<file path="src/rtl/boot_pkg.sv">
// Shared types and constants for the UART boot-load sequencer.
package boot_pkg;

  // Top-level sequencer states.
  typedef enum logic [1:0] {
    ST_WAIT  = 2'd0,
    ST_RECV  = 2'd1,
    ST_WRITE = 2'd2,
    ST_DONE  = 2'd3
  } boot_state_e;

  // Byte receiver states.
  typedef enum logic [1:0] {
    RX_IDLE  = 2'd0,
    RX_START = 2'd1,
    RX_DATA  = 2'd2,
    RX_STOP  = 2'd3
  } rx_state_e;

  // Bit positions inside err_o.
  localparam int ERR_FRAME = 0;
  localparam int ERR_OVF   = 1;

  // Image terminator; never written to instruction memory.
  localparam logic [31:0] END_WORD_DEFAULT = 32'h0000_0FFF;

endpackage

</file>
<file path="src/rtl/uart_rx_byte.sv">
// 8N1 UART byte receiver: 2-flop synchroniser, mid-bit start re-check,
// centre sampling of data and stop bits. Outputs are one-cycle pulses.
module uart_rx_byte
  import boot_pkg::*;
#(
  parameter int CLKS_PER_BIT = 347
) (
  input  logic       clk,
  input  logic       rst_l,
  input  logic       rx_i,
  output logic       rx_valid,
  output logic [7:0] rx_data,
  output logic       frame_err
);

  localparam int TMR_W = $clog2(CLKS_PER_BIT);
  localparam logic [TMR_W-1:0] TMR_FULL = TMR_W'(CLKS_PER_BIT - 1);
  localparam logic [TMR_W-1:0] TMR_HALF = TMR_W'(CLKS_PER_BIT / 2 - 1);

  logic             rx_s1_q, rx_s2_q, rx_prev_q;
  rx_state_e        state_q, state_d;
  logic [TMR_W-1:0] tmr_q, tmr_d;
  logic [2:0]       bit_q, bit_d;
  logic [7:0]       shift_q, shift_d;
  logic [7:0]       data_q, data_d;
  logic             valid_q, valid_d;
  logic             ferr_q, ferr_d;

  // Synchronise rx and keep the previous synchronised value for edge detect.
  // These idle high so reset never looks like a start bit.
  always_ff @(posedge clk or negedge rst_l) begin
    if (!rst_l) begin
      rx_s1_q   <= 1'b1;
      rx_s2_q   <= 1'b1;
      rx_prev_q <= 1'b1;
    end else begin
      rx_s1_q   <= rx_i;
      rx_s2_q   <= rx_s1_q;
      rx_prev_q <= rx_s2_q;
    end
  end

  // Receiver state and datapath registers.
  always_ff @(posedge clk or negedge rst_l) begin
    if (!rst_l) begin
      state_q <= RX_IDLE;
      tmr_q   <= '0;
      bit_q   <= '0;
      shift_q <= '0;
      data_q  <= '0;
      valid_q <= 1'b0;
      ferr_q  <= 1'b0;
    end else begin
      state_q <= state_d;
      tmr_q   <= tmr_d;
      bit_q   <= bit_d;
      shift_q <= shift_d;
      data_q  <= data_d;
      valid_q <= valid_d;
      ferr_q  <= ferr_d;
    end
  end

  // Bit timer and frame sequencing; tmr counts down to the next bit centre.
  always_comb begin
    state_d = state_q;
    tmr_d   = tmr_q;
    bit_d   = bit_q;
    shift_d = shift_q;
    data_d  = data_q;
    valid_d = 1'b0;
    ferr_d  = 1'b0;
    case (state_q)
      RX_IDLE: begin
        if (rx_prev_q && !rx_s2_q) begin
          state_d = RX_START;
          tmr_d   = TMR_HALF;
        end
      end
      RX_START: begin
        if (tmr_q == '0) begin
          if (!rx_s2_q) begin
            state_d = RX_DATA;
            tmr_d   = TMR_FULL;
            bit_d   = 3'd0;
          end else begin
            state_d = RX_IDLE;  // glitch, not a real start bit
          end
        end else begin
          tmr_d = tmr_q - TMR_W'(1);
        end
      end
      RX_DATA: begin
        if (tmr_q == '0) begin
          shift_d = {rx_s2_q, shift_q[7:1]};
          tmr_d   = TMR_FULL;
          bit_d   = bit_q + 3'd1;
          if (bit_q == 3'd7) state_d = RX_STOP;
        end else begin
          tmr_d = tmr_q - TMR_W'(1);
        end
      end
      RX_STOP: begin
        if (tmr_q == '0) begin
          state_d = RX_IDLE;
          if (rx_s2_q) begin
            valid_d = 1'b1;
            data_d  = shift_q;
          end else begin
            ferr_d = 1'b1;
          end
        end else begin
          tmr_d = tmr_q - TMR_W'(1);
        end
      end
      default: state_d = RX_IDLE;
    endcase
  end

  assign rx_valid  = valid_q;
  assign rx_data   = data_q;
  assign frame_err = ferr_q;

endmodule

</file>
<file path="src/rtl/uart_boot_ctrl.sv">
// Boot-load sequencer: assembles little-endian words from UART bytes, writes
// them to instruction memory over req/gnt, and releases the core on END_WORD.
module uart_boot_ctrl
  import boot_pkg::*;
#(
  parameter int          CLKS_PER_BIT = 347,
  parameter int          ADDR_W       = 12,
  parameter logic [31:0] END_WORD     = END_WORD_DEFAULT,
  parameter int          START_DLY    = 16
) (
  input  logic              clk,
  input  logic              rst_l,
  input  logic              rx_i,
  output logic              prog_ready_o,
  output logic              mem_req_o,
  input  logic              mem_gnt_i,
  output logic [ADDR_W-1:0] mem_addr_o,
  output logic [31:0]       mem_wdata_o,
  output logic              core_rst_l_o,
  output logic              done_o,
  output logic [1:0]        err_o
);

  localparam int DLY_W = (START_DLY > 1) ? $clog2(START_DLY) : 1;
  localparam logic [DLY_W-1:0]  DLY_LAST = DLY_W'(START_DLY - 1);
  localparam logic [ADDR_W-1:0] ADDR_MAX = '1;

  logic       rx_valid, frame_err;
  logic [7:0] rx_data;

  uart_rx_byte #(.CLKS_PER_BIT(CLKS_PER_BIT)) u_rx (
    .clk      (clk),
    .rst_l    (rst_l),
    .rx_i     (rx_i),
    .rx_valid (rx_valid),
    .rx_data  (rx_data),
    .frame_err(frame_err)
  );

  boot_state_e       state_q, state_d;
  logic [DLY_W-1:0]  dly_q, dly_d;
  logic [1:0]        cnt_q, cnt_d;
  logic [31:0]       word_q, word_d;
  logic [ADDR_W-1:0] addr_q, addr_d;
  logic              full_q, full_d;   // last address already written
  logic              skid_v_q, skid_v_d;
  logic [7:0]        skid_q, skid_d;
  logic [1:0]        err_q, err_d;
  logic              ready_q, done_q, core_q;

  logic              byte_take;
  logic [7:0]        byte_val;
  logic [31:0]       word_nx;

  // Sequencer state and datapath registers.
  always_ff @(posedge clk or negedge rst_l) begin
    if (!rst_l) begin
      state_q  <= ST_WAIT;
      dly_q    <= '0;
      cnt_q    <= '0;
      word_q   <= '0;
      addr_q   <= '0;
      full_q   <= 1'b0;
      skid_v_q <= 1'b0;
      skid_q   <= '0;
      err_q    <= '0;
    end else begin
      state_q  <= state_d;
      dly_q    <= dly_d;
      cnt_q    <= cnt_d;
      word_q   <= word_d;
      addr_q   <= addr_d;
      full_q   <= full_d;
      skid_v_q <= skid_v_d;
      skid_q   <= skid_d;
      err_q    <= err_d;
    end
  end

  // Status outputs follow the state by one cycle. Ready stays high in WRITE
  // because the skid register still accepts a byte there.
  always_ff @(posedge clk or negedge rst_l) begin
    if (!rst_l) begin
      ready_q <= 1'b0;
      done_q  <= 1'b0;
      core_q  <= 1'b0;
    end else begin
      ready_q <= (state_q == ST_RECV) || (state_q == ST_WRITE);
      done_q  <= (state_q == ST_DONE);
      core_q  <= (state_q == ST_DONE);
    end
  end

  // Next-state: start delay, byte assembly, write handshake, skid, errors.
  always_comb begin
    state_d   = state_q;
    dly_d     = dly_q;
    cnt_d     = cnt_q;
    word_d    = word_q;
    addr_d    = addr_q;
    full_d    = full_q;
    skid_v_d  = skid_v_q;
    skid_d    = skid_q;
    err_d     = err_q;
    byte_take = 1'b0;
    byte_val  = rx_data;
    word_nx   = word_q;

    if (frame_err) err_d[ERR_FRAME] = 1'b1;

    case (state_q)
      ST_WAIT: begin
        dly_d = dly_q + DLY_W'(1);
        if (dly_q == DLY_LAST) state_d = ST_RECV;
      end
      ST_RECV: begin
        // A buffered byte is older than anything arriving now.
        if (skid_v_q) begin
          byte_take = 1'b1;
          byte_val  = skid_q;
          skid_v_d  = rx_valid;
          skid_d    = rx_valid ? rx_data : skid_q;
        end else if (rx_valid) begin
          byte_take = 1'b1;
          byte_val  = rx_data;
        end
        if (byte_take) begin
          word_nx[{cnt_q, 3'b000} +: 8] = byte_val;
          word_d = word_nx;
          cnt_d  = cnt_q + 2'd1;
          if (cnt_q == 2'd3) begin
            if (word_nx == END_WORD) state_d = ST_DONE;
            else if (full_q)         err_d[ERR_OVF] = 1'b1;
            else                     state_d = ST_WRITE;
          end
        end
      end
      ST_WRITE: begin
        if (rx_valid) begin
          if (skid_v_q) begin
            err_d[ERR_OVF] = 1'b1;
          end else begin
            skid_v_d = 1'b1;
            skid_d   = rx_data;
          end
        end
        if (mem_gnt_i) begin
          state_d = ST_RECV;
          if (addr_q == ADDR_MAX) full_d = 1'b1;
          else                    addr_d = addr_q + ADDR_W'(1);
        end
      end
      ST_DONE: ;
      default: state_d = ST_WAIT;
    endcase
  end

  assign prog_ready_o = ready_q;
  assign mem_req_o    = (state_q == ST_WRITE);
  assign mem_addr_o   = addr_q;
  assign mem_wdata_o  = word_q;
  assign core_rst_l_o = core_q;
  assign done_o       = done_q;
  assign err_o        = err_q;

endmodule

</file>
<file path="config.mk">
export PLATFORM = asap7
export DESIGN_NAME = uart_boot_ctrl
export DESIGN_NICKNAME = d
export VERILOG_FILES = /design/src/rtl/boot_pkg.sv /design/src/rtl/uart_rx_byte.sv /design/src/rtl/uart_boot_ctrl.sv
export SDC_FILE = /design/constraint.sdc
export NUM_CORES = 1
export LEC_CHECK = 0
export ABC_AREA = 1
export BUFFER_PORTS_ARGS = -buffer_cell BUFx4_ASAP7_75t_R
export CAP_MARGIN = 20
export CORE_MARGIN = 1
export CORE_UTILIZATION = 60
export CORNER = WC
export CTS_CLUSTER_SIZE = 8
export DETAILED_ROUTE_END_ITERATION = 7
export GPL_TIMING_DRIVEN = 0
export PLACE_DENSITY = 0.89
export SLEW_MARGIN = 20
export SYNTH_ARGS = -nofsm -noshare
export SYNTH_HDL_FRONTEND = slang
export SYNTH_SLANG_ARGS = --single-unit
export TNS_END_PERCENT = 10
</file>
<file path="constraint.sdc">
# times in ps, capacitances in fF
create_clock -name clk -period 490 [get_ports clk]
set_input_delay 49 -clock clk [delete_from_list [all_inputs] [get_ports clk]]
set_output_delay 49 -clock clk [all_outputs]
set_load 2 [all_outputs]
</file>
# After elaboration in Yosys (flattened, before gate mapping)
# Cells that the tools add are included.
[op_classes]
n_addsub = 6
n_eq_ne = 30
shifts = 2
mux = 50
n_bitwise = 1
n_reduce_logical = 21
[op_table]
columns = ["op", "n"]
rows = [
  ["two-way mux 9 bit", 5],
  ["two-way mux 8 bit", 5],
  ["one-hot mux 9 bit (4 select lines)", 1],
  ["bitwise mux 32 bit", 1],
  ["== test 32 x 12 -> 1 bit, second input constant", 1],
  ["variable shift 8 x 7 -> 32 bit, first input constant", 1],
  ["variable part select 8 x 7 -> 32 bit", 1],
  ["two-way mux 2 bit", 12],
  ["!= test 2 x 1 -> 1 bit, second input constant", 11],
  ["two-way mux 1 bit", 17],
  ["one-hot mux 8 bit (2 select lines)", 1],
  ["adder 12 x 1 -> 12 bit, second input constant", 1],
  ["== test 12 bit, second input constant", 1],
  ["!= test 2 bit, second input constant", 6],
  ["AND reduction 3 bit", 4],
  ["== test 2 bit, second input constant", 5],
  ["zero test 9 bit", 1],
  ["two-way mux 3 bit", 3],
  ["subtractor 9 x 1 -> 9 bit, second input constant", 1],
  ["one-hot mux 2 bit (4 select lines)", 1],
  ["AND reduction 4 bit", 2],
  ["negation 5 -> 7 bit", 1],
  ["AND reduction 7 bit", 1],
  ["one-hot mux 2 bit (3 select lines)", 1],
  ["other kinds (20)", 26],
]
[totals]
ff_bits = 101
inputBits = 4

# Depth between registers and ports, before layout
# Gate-level depths: netlist of the first run.
[depth]
word_depth = 9
depth_mapped = 13

# Hierarchy
# A second synthesis of the first run with hierarchy kept.
[unflattened]
cells_unflattened = 785
area_unflattened_um2 = 100.719
[by_module_without_submodules]
columns = ["module", "instances", "cells_per_inst", "area_per_inst_um2", "seq_area_each_um2"]
rows = [
  ["uart_boot_ctrl", 1, 599, 72.331, 25.019],
  ["uart_rx_byte", 1, 186, 28.387, 13.268],
]

# Least setup slack after synthesis of the first run
# Ideal clock, no wire load.
[synth_timing]
path_kind = "register to register"
from = "register cnt_q[0]"
to = "register state_q[0]"
setup_ps = 37.1
arrival_ps = 429.5
t_required_ps = 452.9
path_slack_ps = 23.4
path_stages_with_launch = 13
path_buffers = 1
period_less_slack_ps = 466.6
cell_sequence = "DFFASRHQNx1 > INVx2 > NOR2x1 > BUFx3 > NOR2x1 > AOI21x1 > NAND2x1 > NOR2x1 > NAND2x1 > NOR2x1 > NAND2x1 > AOI21x1 > OAI21x1"
[synth_via]
elab_chain_len = 8
elab_cells_between_ends = 13
classes_between = "add/sub: 1; eq/ne: 4; shift: 2; mux: 5; reduce/logical: 1"
[synth_rtl]
columns = ["item", "line", "rtl"]
rows = [
  ["from (decl)", "uart_boot_ctrl.sv:42", "logic [1:0] cnt_q, cnt_d;"],
  ["from (signal assigned)", "uart_boot_ctrl.sv:70", "cnt_q <= cnt_d;"],
  ["negation 5 -> 7 bit", "uart_boot_ctrl.sv:128", "word_nx[{cnt_q, 3'b000} +: 8] = byte_val;"],
  ["variable part select 8 x 7 -> 32 bit or variable shift 8 x 7 -> 32 bit (tied branches)", "uart_boot_ctrl.sv:128", ""],
  ["bitwise mux 32 bit", "uart_boot_ctrl.sv:128", ""],
  ["== test 32 x 12 -> 1 bit", "uart_boot_ctrl.sv:132", "if (word_nx == END_WORD) state_d = ST_DONE;"],
  ["two-way mux 2 bit", "uart_boot_ctrl.sv:132", ""],
  ["two-way mux 2 bit", "uart_boot_ctrl.sv:131", "if (cnt_q == 2'd3) begin"],
  ["two-way mux 2 bit", "uart_boot_ctrl.sv:127", "if (byte_take) begin"],
  ["one-hot mux 2 bit (3 select lines)", "uart_boot_ctrl.sv:111", "case (state_q)"],
  ["to (signal assigned)", "uart_boot_ctrl.sv:68", "state_q <= state_d;"],
  ["to (decl)", "uart_boot_ctrl.sv:40", "boot_state_e state_q, state_d;"],
]
# Parallel ways exist; a longest one is shown, timed or not. The select of a mux whose other input is x is not followed.
# A chain may end at the register's enable or synchronous reset.

# Worst setup path in the final report of the first run
[layout_timing]
from = "register u_rx.tmr_q[1]"
to = "register u_rx.tmr_q[7]"
[layout_via]
elab_chain_len = 3
elab_cells_between_ends = 9
classes_between = "add/sub: 1; eq/ne: 2; mux: 4; reduce/logical: 2"
[layout_rtl]
columns = ["item", "line", "rtl"]
rows = [
  ["from (decl)", "uart_rx_byte.sv:22", "logic [TMR_W-1:0] tmr_q, tmr_d;"],
  ["from (signal assigned)", "uart_rx_byte.sv:55", "tmr_q <= tmr_d;"],
  ["subtractor 9 x 1 -> 9 bit or zero test 9 bit (tied branches)", "--", ""],
  ["two-way mux 9 bit (tied with other cells)", "uart_rx_byte.sv:104", "if (tmr_q == '0) begin"],
  ["one-hot mux 9 bit (4 select lines) or AND reduction 3 bit (tied branches)", "--", ""],
]
# Parallel ways exist; a longest one is shown, timed or not. The select of a mux whose other input is x is not followed.

==> out/qor.txt, run 1 <==
status = completed
M4 Use GR = 2.48%
Die ar. = 217 µm²
minimum clock period after layout = 476 ps
DR pass1 iterations = 4
CP Launch Type = register
core area = 158 µm²
VDD IR max = 1830 µV
root buffer cell = BUFx4
post-layout util = 72.4%
register bit count reported by yosys = 101
reported net switching power = 0.000146 W
Crit. Startpoint = u_rx.tmr_q[1]
first-pass GRT wire length = 2910 µm
Die H = 14.7 µm
largest net degree at the start of global routing = 42
area grow syn2layout = 17.4%
Final Cycle Share = 97.1%
GRT M3 Usage = 22.6%
Slew Viols, Final = 0
Finished Cell Area = 114 µm²
PortBufs = 53
final hold violation count = 0
Warnings, synthesis = 1
Req. time, crit path = 565 ps
R2R depth = 10
ANT cells = 0
Starting Density = 61.7%
Worst R2R End = u_rx.tmr_q[7]
H-tree Lvls = 3
Routed wire per std cell = 1.75 µm
Net Sw Frac = 39.3%
type of the worst setup path = register to register
number of global-route vias before repair = 6118
CTS tree = done
via count = 6645
post-placement cell area = 110 µm²
worst slew margin relative to its limit = 39.1%
clk buf depth = 2
sequential element share of the synthesized area = 39.4%
Crit. End Element = register
Post-Syn Area per Cell = 0.130 µm²
total grt overflow = 0
# Max-Cap Violations = 0
Hold Crit Depth = 5
combinational share of power = 32.1%
Setup Skew = 8.80 ps
PD cells = 3260 nW/µm²
sequential share of power = 39.8%
DRC Markers = 0
min-delay worst type = input port to register
Skew-Pair Late Insertion Delay = 100 ps
Post-DP HPWL = 1370 µm
NumNets Final = 933
final setup fails = 0
Netlist cell types = 33
GRT Overall Usage = 10.6%
Worst Setup EP = u_rx.tmr_q[7]
slew of the pin with the lowest slew margin = 195 ps
CP Data Arrival Time = 551 ps
drt total wl = 1800 µm
CTS clock-pin slew for the worst setup and hold paths = 45 ps
Via density = 6.48
CTS buffer count = 9
Lkg Pwr = 1490 nW
GPL Wtd Cong = 0.564
busiest grt layer = M2
cells after synthesis = 749
r2r startpoint = u_rx.tmr_q[1]
reg2reg setup slack = 14 ps
initial drt markers = 125
cell row count = 46
clk sinks = 101
Max Fclk = 2100 MHz
grt M2 use = 23.8%
Synth Cell Area = 97.2 µm²
RSZ-0062 raised after global routing = true
clock share of power = 28.2%
IO Pins = 54
Cell Int Power = 0.000225 W
Post-DRT Antenna Nets = 0
Die Width = 14.7 µm
crit path max fanout = 10
share of cells above drive strength 1 = 21.1%
[power groups by stage]
stage / clock, W / combinational [W] / sequential, W
after floorplan: 0 / 0.0000988 / 0.000151
after global routing: 0.000112 / 0.000126 / 0.000149
after detailed placement: 0 / 0.000114 / 0.000153
after global placement: 0 / 0.000110 / 0.000152
final: 0.000105 / 0.000119 / 0.000148
after CTS: 0.000106 / 0.000116 / 0.000148
[worst min-delay path by stage]
stage	startpoint	slack, ps	to
2_1_floorplan	rst_l	6	u_rx.rx_prev_q
4_1_cts	rst_l	1	mem_addr_o[7]
5_1_grt	mem_gnt_i	16	state_q[1]
6_report	mem_gnt_i	23	state_q[1]
3_3_place_gp	rx_i	68	u_rx.rx_s1_q
3_5_place_dp	rst_l	54	u_rx.tmr_q[4]
[metal layers]
layer	share of wire, %	routed length, µm	vias up
M6	0	0	0
M7	0	0	-
M5	2.2	40	0
M3	54	963	361
M1	-	-	2609
M2	35	621	3630
M4	9.5	171	45
[final cells by class]
cell class              instances  area [µm²]
multi-input cells             505        51.2
fillers                       801        43.5
flip-flops and latches        101        38.3
repair buffers                 69        7.29
inverters                     108        4.94
tie cells                     101        4.42
plain buffers                  34        3.59
well taps                      92        2.68
clock buffers                  10        1.09
clock inverters                 6       0.569
[flip-flops by register name, summed over array words and instances (netlist names), 2 cells and up]
| register | flops |
|---|---|
| skid_q | 8 |
| mem_addr_o | 12 |
| mem_wdata_o | 32 |
| u_rx.state_q | 2 |
| u_rx.shift_q | 8 |
| state_q | 2 |
| u_rx.bit_q | 3 |
| u_rx.rx_data | 8 |
| dly_q | 4 |
| err_o | 2 |
| u_rx.tmr_q | 9 |
| cnt_q | 2 |
[cells in the mapped netlist (all sizes together)]
cell | count | area (µm²)
OR3 | 6 | 0.525
OA22 | 1 | 0.146
NOR2 | 128 | 11.4
NAND2 | 110 | 9.91
AND2 | 11 | 1.11
OAI22 | 1 | 0.146
AO21 | 69 | 6.04
XNOR2 | 2 | 0.321
DFFASRHQN | 101 | 38.3
OAI21 | 45 | 5.25
AOI21 | 87 | 10.1
OR4 | 1 | 0.117
BUF | 34 | 3.28
AND4 | 1 | 0.102
NAND3 | 1 | 0.160
OR2 | 1 | 0.117
AOI211 | 1 | 0.175
TIEHI | 1 | 0.0437
OA21 | 15 | 1.53
INV | 108 | 4.93
AND3 | 10 | 1.01
XOR2 | 15 | 2.41
[cells by family (layout without fill, tap and decap cells)]
family / after synthesis / count (layout) / synth area share, %
AO/OA/AOI/OAI: 219 / 219 / 24.1
XOR/XNOR: 17 / 17 / 2.81
buffers and inverters: 142 / 227 / 8.45
flip-flops: 101 / 101 / 39.4
other: 1 / 101 / 0.0450
AND/OR/NAND/NOR: 269 / 269 / 25.2
[per-stage QoR]
step	hold slack [ps]	setup TNS, ps	worst slack (ps)	total power [W]	instances
2_1_floorplan	6.16	0	23.4	0.000250	849
3_3_place_gp	67.6	-19.4	-9.06	0.000263	994
3_5_place_dp	53.8	-30.0	-12.3	0.000266	996
4_1_cts	1.40	-0.0986	-0.0986	0.000370	1021
5_1_grt	15.6	-6.90	-2.39	0.000387	1026
6_report	22.7	0	14.2	0.000372	1026
[worst max-delay path, cell delays in order (launching register included)]
cell	delay [ps]
DFFASRHQNx1	115
NAND2x2	32
OR4x2	80
NOR2x2	27
NAND2x2	32
INVx5	25
AOI21x1	28
NAND2x2	41
BUFx12f	39
NAND2x1	17
OAI21x1	13
[layout by cell type, fill, tap and decap left out, drive strengths merged, types with 2 or more instances in the layout]
master,count
INV,114
BUF,113
AND3,10
XNOR2,2
OA21,15
AO21,69
XOR2,15
AND2,11
DFFASRHQN,101
AOI21,87
OAI21,45
NAND2,110
NOR2,128
OR3,6
TIEHI,101
[what timing repair did]
| action | CTS | global route |
|---|---|---|
| pin swaps | 0 | 2 |
| setup buffers | 3 | 2 |
| hold buffers | 6 | 2 |
| gates resized for setup | 4 | 21 |
| hold endpoints to repair | 62 | 7 |
| gates cloned | 0 | 1 |
| endpoints found under the setup margin | 4 | 8 |
Power figures use the tool's default switching activity.
==> run 2: changes to the inputs <==
--- a/config.mk
+++ b/config.mk
@@ -5,7 +5,6 @@
 export SDC_FILE = /design/constraint.sdc
 export NUM_CORES = 1
 export LEC_CHECK = 0
-export ABC_AREA = 1
 export BUFFER_PORTS_ARGS = -buffer_cell BUFx4_ASAP7_75t_R
 export CAP_MARGIN = 20
 export CORE_MARGIN = 1
@@ -14,7 +13,7 @@
 export CTS_CLUSTER_SIZE = 8
 export DETAILED_ROUTE_END_ITERATION = 7
 export GPL_TIMING_DRIVEN = 0
-export PLACE_DENSITY = 0.89
+export PLACE_DENSITY = 0.9
 export SLEW_MARGIN = 20
 export SYNTH_ARGS = -nofsm -noshare
 export SYNTH_HDL_FRONTEND = slang
==> run 2 against run 1 <==
  * Synthesized cell count shrank 25%
  * Non-clock buffer count grew 18
  * The flow now finishes with violations (negative setup slack)
  * Combinational power shrank 23%
  * Count of clock-buffer cells in the layout unchanged
  * Largest cell class is now sequential cells
  * Area after synthesis is 19% lower
  * Cell area down 15%
  * Critical path type unchanged
  * Sequential power up 8%
  * Register-to-register slack worse by 21 ps
  * Maximum frequency down 4.2%
==> out/qor.txt, run 2 <==
PortBufs = 53
reg2reg setup slack = -7 ps
NumNets Final = 766
via count = 5827
min-delay worst type = input port to register
max FFs per register = 32
ANT cells = 0
sequential element share of the synthesized area = 48.4%
final hold violation count = 0
Starting Density = 60.9%
CTS buffer count = 9
post-layout util = 74.9%
most frequent cells in the layout = 101 x DFFASRHQNx1, 101 x TIEHIx1, 68 x INVx1
GRT Overall Usage = 10.7%
failing checks = negative setup slack
Die Width = 13.5 µm
drt total wl = 1530 µm
Die ar. = 182 µm²
worst slack, placed = -43.1 ps
hold slack = 9.02 ps
Netlist cell types = 33
Max Fclk = 2010 MHz
Cell Count Post-Placement = 800
r2r startpoint = skid_v_q
largest net degree at the start of global routing = 48
Skew-Pair Late Insertion Delay = 101 ps
DRT M2 WL = 505 µm
Main synth FF type = DFFASRHQNx1
critical-path cell list = BUFx3 -> INVx4 -> BUFx6f -> AOI21x1 -> NOR2x1 -> OA33x2 -> AND5x2 -> AO221x1 -> NAND3x1
R2R depth = 9
Routed wire per std cell = 1.80 µm
share of cells above drive strength 1 = 34.6%
first-pass GRT wire length = 2510 µm
Req. time, crit path = 557 ps
max incr delay on CP = 96 ps
CTS tree = done
cell taking the most area after synthesis = DFFASRHQNx1
Async SR Flop Fraction = 100%
cells after synthesis = 561
Lkg Pwr = 1250 nW
Synth Cell Area = 79.1 µm²
M3 WL post-DR = 809 µm
Crit. Startpoint = skid_v_q
Warnings, synthesis = 1
CP Data Arrival Time = 564 ps
cell row count = 42
DRC Markers = 0
clk buf depth = 2
M4 WL = 165 µm
crit path max fanout = 8
register bit count reported by yosys = 101
Worst Setup EP = err_o[1]
number of global-route vias before repair = 5348
IO Pins = 54
CP Launch Type = register
minimum clock period after layout = 497 ps
type of the worst setup path = register to register
RSZ-0062 raised after global routing = true
crit-path leading delay family = compound AO/OA/AOI/OAI gates
Post-Syn Area per Cell = 0.141 µm²
post-synth top area share = 48.4%
core area = 130 µm²
Via density = 6.86
clk sinks = 101
status = finished with violations
Post-DRT Antenna Nets = 0
H-tree Lvls = 3
Layout Cells excl Fill = 850
Synth area leaders = DFFASRHQNx1 48%, AO21x1 6.7%, OA21x2 6.2%
final setup fails = 9
total grt overflow = 0
Crit. End Element = register
slowest cell on the critical path = DFFASRHQNx1
top-count cell post-synth = DFFASRHQNx1
final worst slack = -6.52 ps
PD cells = 3630 nW/µm²
Final Cycle Share = 101%
# fillers = 572
DR pass1 iterations = 4
WP buf/inv = 3
Setup Skew = 9.35 ps
Worst R2R End = err_o[1]
slew of the pin with the lowest slew margin = 154 ps
Die H = 13.5 µm
initial drt markers = 125
CTS clock-pin slew for the worst setup and hold paths = 44 ps
Post-DP HPWL = 1150 µm
Slew Viols, Final = 0
# Max-Cap Violations = 0
VDD IR max = 2270 µV
GPL Wtd Cong = 0.571
root buffer cell = BUFx4
Commonest cells post-synth = 101 x DFFASRHQNx1, 72 x INVx1, 61 x AO21x1
Power Total = 0.000353 W
CP Depth = 9
area grow syn2layout = 22.9%
worst slew margin relative to its limit = 51.9%
[run 2: worst min-delay path by stage]
| stage | startpoint | to | cells past startpoint |
|---|---|---|---|
| after floorplan | rst_l | u_rx.rx_prev_q | 0 |
| after global routing | rx_i | u_rx.rx_s1_q | 3 |
| after detailed placement | rst_l | mem_addr_o[11] | 1 |
| after global placement | rx_i | u_rx.rx_s1_q | 1 |
| after CTS | rx_i | u_rx.rx_s1_q | 3 |
| final | rx_i | u_rx.rx_s1_q | 3 |
[run 2: per-layer routing]
layer / GRT usage, % / vias to the layer above / share of wire, %
M1: - / 2158 / -
M2: 23.9 / 3188 / 33
M3: 23.1 / 412 / 53
M4: 2.05 / 67 / 11
M5: 3.53 / 2 / 3.3
M6: 0 / 0 / 0
M7: 0 / - / 0
[run 2: what timing repair did]
action	4_1_cts	5_1_grt
setup buffers	25	6
pin swaps	9	4
hold endpoints to repair	55	0
endpoints found under the setup margin	28	37
gates resized for setup	24	4
hold buffers	5	0
[run 2: worst reg2reg max path, delay by kind of cell (launching register included)]
| kind | cells | stage delay (ps) |
|---|---|---|
| flip-flops | 1 | 96 |
| AND/OR/NAND/NOR | 3 | 111 |
| buffers and inverters | 3 | 88 |
| AO/OA/AOI/OAI | 3 | 171 |
[run 2: cell families after synthesis]
kind of cell,Yosys count,share of synthesized area [%]
AND/OR/NAND/NOR,181,21.0
AO/OA/AOI/OAI,164,21.3
flip-flops,101,48.4
XOR/XNOR,10,2.03
buffers and inverters,104,7.21
other,1,0.0553
[run 2: where the power goes]
part / switching [W] / internal, W / total (W)
logic: 0.0000440 / 0.0000467 / 0.0000917
registers: 0.0000133 / 0.000146 / 0.000160
clock network: 0.0000644 / 0.0000369 / 0.000101
total: 0.000122 / 0.000230 / 0.000353
[run 2: final cells by class]
class	instances	area, µm²	share of cell area, %
Buffer	30	2.62	2.70
Clock buffer	10	1.12	1.15
Clock inverter	5	0.423	0.435
Inverter	73	3.32	3.42
Multi-Input combinational cell	355	35.6	36.6
Sequential cell	101	38.3	39.4
Tap cell	84	2.45	2.52
Tie cell	101	4.42	4.54
Timing Repair Buffer	91	8.94	9.19
[run 2: metrics by stage]
step / instance area, µm² / TNS, ps
3_5_place_dp: 92.2 / -426
6_report: 97.2 / -23.7
2_1_floorplan: 83.5 / 0
3_3_place_gp: 91.4 / -243
5_1_grt: 97.2 / -148
4_1_cts: 96.8 / -5.45
==> run 3: changes to the inputs <==
--- a/config.mk
+++ b/config.mk
@@ -8,12 +8,12 @@
 export BUFFER_PORTS_ARGS = -buffer_cell BUFx4_ASAP7_75t_R
 export CAP_MARGIN = 20
 export CORE_MARGIN = 1
-export CORE_UTILIZATION = 60
+export CORE_UTILIZATION = 46
 export CORNER = WC
 export CTS_CLUSTER_SIZE = 8
 export DETAILED_ROUTE_END_ITERATION = 7
 export GPL_TIMING_DRIVEN = 0
-export PLACE_DENSITY = 0.9
+export PLACE_DENSITY = 0.74
 export SLEW_MARGIN = 20
 export SYNTH_ARGS = -nofsm -noshare
 export SYNTH_HDL_FRONTEND = slang
==> constraint.sdc (replaced) <==
# times in ps, capacitances in fF
create_clock -name clk -period 560 [get_ports clk]
set_input_delay 56 -clock clk [delete_from_list [all_inputs] [get_ports clk]]
set_output_delay 56 -clock clk [all_outputs]
set_load 2 [all_outputs]
==> run 3 against run 2 <==
  * The run now ends clean
  * Sequential cell count did not move
  * Core utilization fell by 19 points
  * Cell area shrank 2.7%
  * Hold slack gained 3.7 ps
  * First-iteration DRC count up 19%
  * Critical path type unchanged
  * Critical endpoint unchanged
  * Largest cell class unchanged
  * Largest power group unchanged
==> out/qor.txt, run 3 (synthesis results as in run 2) <==
status = completed
post-placement cell area = 92.7 µm²
post-layout util = 55.8%
minimum clock period after layout = 541 ps
final hold violation count = 0
Setup Skew = 7.20 ps
clk buf depth = 2
max FFs per register = 32
M3 WL post-DR = 812 µm
Crit. End Element = register
Die Width = 15.1 µm
root buffer cell = BUFx4
CTS buffer count = 9
DRT M2 WL = 567 µm
initial drt markers = 149
DR pass1 iterations = 4
Slew Viols, Final = 0
clk sinks = 101
worst slew margin relative to its limit = 54.4%
Final Cycle Share = 96.6%
min-delay worst type = input port to async pin
R2R depth = 8
worst slack, placed = 12.8 ps
GPL Wtd Cong = 0.559
Net Sw Frac = 33.3%
Starting Density = 46.7%
Max Fclk = 1850 MHz
first-pass GRT wire length = 2500 µm
drt total wl = 1530 µm
# fillers = 884
setup TNS = 0 ps
combinational share of power = 23.8%
total grt overflow = 0
sequential share of power = 46.8%
r2r startpoint = skid_v_q
largest net degree at the start of global routing = 31
Via density = 6.62
H-tree Lvls = 3
Cell Int Power = 0.000202 W
hold slack = 12.8 ps
Finished Cell Area = 94.5 µm²
CP Data Arrival Time = 606 ps
Req. time, crit path = 625 ps
DRC Markers = 0
Die ar. = 228 µm²
core area = 169 µm²
Skew-Pair Late Insertion Delay = 97 ps
number of global-route vias before repair = 5178
area taken by flip-flops and latches = 38.3 µm²
via count = 5498
reported net switching power = 0.000101 W
ANT cells = 0
Post-DRT Antenna Nets = 0
post-CTS setup buffers = 0
clock share of power = 29.3%
Lkg Pwr = 1180 nW
RSZ-0062 raised after global routing = false
slew of the pin with the lowest slew margin = 146 ps
Die H = 15.1 µm
area grow syn2layout = 19.6%
most frequent cells in the layout = 101 x DFFASRHQNx1, 101 x TIEHIx1, 71 x INVx1
PD cells = 3220 nW/µm²
Post-DP HPWL = 1200 µm
CTS tree = done
reg2reg setup slack = 19 ps
final worst slack = 19.2 ps
CP Launch Type = register
IO Pins = 54
PortBufs = 53
Worst R2R End = err_o[1]
CTS clock-pin slew for the worst setup and hold paths = 42 ps
final setup fails = 0
NumNets Final = 736
Routed wire per std cell = 1.84 µm
M4 WL = 108 µm
Multi-input gate area = 35.1 µm²
VDD IR max = 1110 µV
# Max-Cap Violations = 0
type of the worst setup path = register to register
crit path max fanout = 10
share of cells above drive strength 1 = 30.3%
GRT Overall Usage = 8.40%
cell row count = 48
[run 3: changes by cell type in the layout (fill, tap and decap cells not counted), moves of 2 or more]
| cell | before | now |
|---|---|---|
| BUFx3 | 9 | 4 |
| INVx1 | 68 | 71 |
| BUFx16f | 1 | 3 |
| NAND2x2 | 3 | 0 |
| BUFx2 | 51 | 29 |
| INVx2 | 3 | 1 |
| AO21x1 | 56 | 60 |
| AO21x2 | 5 | 1 |
| NAND2x1 | 44 | 47 |
| BUFx6f | 6 | 3 |
[run 3: critical path: stages (launching register included)]
cell and delay, ps:
DFFASRHQNx1 123, BUFx3 55, AND2x2 40, AO21x1 65
AO21x1 47, OA211x2 55, AND5x1 44, AO221x1 53
NAND3x1 27
[run 3: worst max-delay path by stage]
| stage | start | to | slack, ps | depth (start not counted) |
|---|---|---|---|---|
| after floorplan | u_rx.tmr_q[0] | u_rx.tmr_q[6] | 66 | 9 |
| after global placement | skid_v_q | state_q[0] | 16 | 8 |
| after detailed placement | skid_v_q | state_q[0] | 13 | 8 |
| after CTS | skid_v_q | state_q[0] | 7 | 8 |
| after global routing | skid_v_q | err_o[1] | 7 | 8 |
| final | skid_v_q | err_o[1] | 19 | 8 |
[run 3: power groups by stage]
| stage | registers (W) | clock network (W) | logic, W |
|---|---|---|---|
| floorplan | 0.000144 | 0 | 0.0000563 |
| global placement | 0.000145 | 0 | 0.0000691 |
| detailed placement | 0.000146 | 0 | 0.0000723 |
| CTS | 0.000143 | 0.0000909 | 0.0000729 |
| global route | 0.000144 | 0.0000962 | 0.0000766 |
| finish | 0.000143 | 0.0000894 | 0.0000726 |
[run 3: what timing repair did]
action / CTS / global route
setup endpoints to repair: 1 / 3
endpoints found under the hold margin: 37 / 0
hold buffers: 5 / 0
resized for setup: 0 / 2
[run 3: cell type report]
class                   instances  area share [%]
plain buffers                  30            2.53
multi-input cells             355            37.1
flip-flops and latches        101            40.5
clock buffers                  11            1.40
clock inverters                 3           0.247
well taps                      96            2.96
inverters                      73            3.44
tie cells                     101            4.67
repair buffers                 61            7.17
[run 3: routing by layer]
layer	vias to the layer above	share of wire [%]	GRT usage, %
M4	50	7.1	1.65
M2	3053	37	18.3
M7	-	0	0
M6	0	0	0
M1	2097	-	-
M5	0	2.4	2.43
M3	298	53	18.3
[run 3: metrics by stage]
step / power (W) / std cells
5_1_grt: 0.000317 / 831
4_1_cts: 0.000306 / 831
3_5_place_dp: 0.000218 / 813
6_report: 0.000305 / 831
2_1_floorplan: 0.000200 / 661
3_3_place_gp: 0.000214 / 810
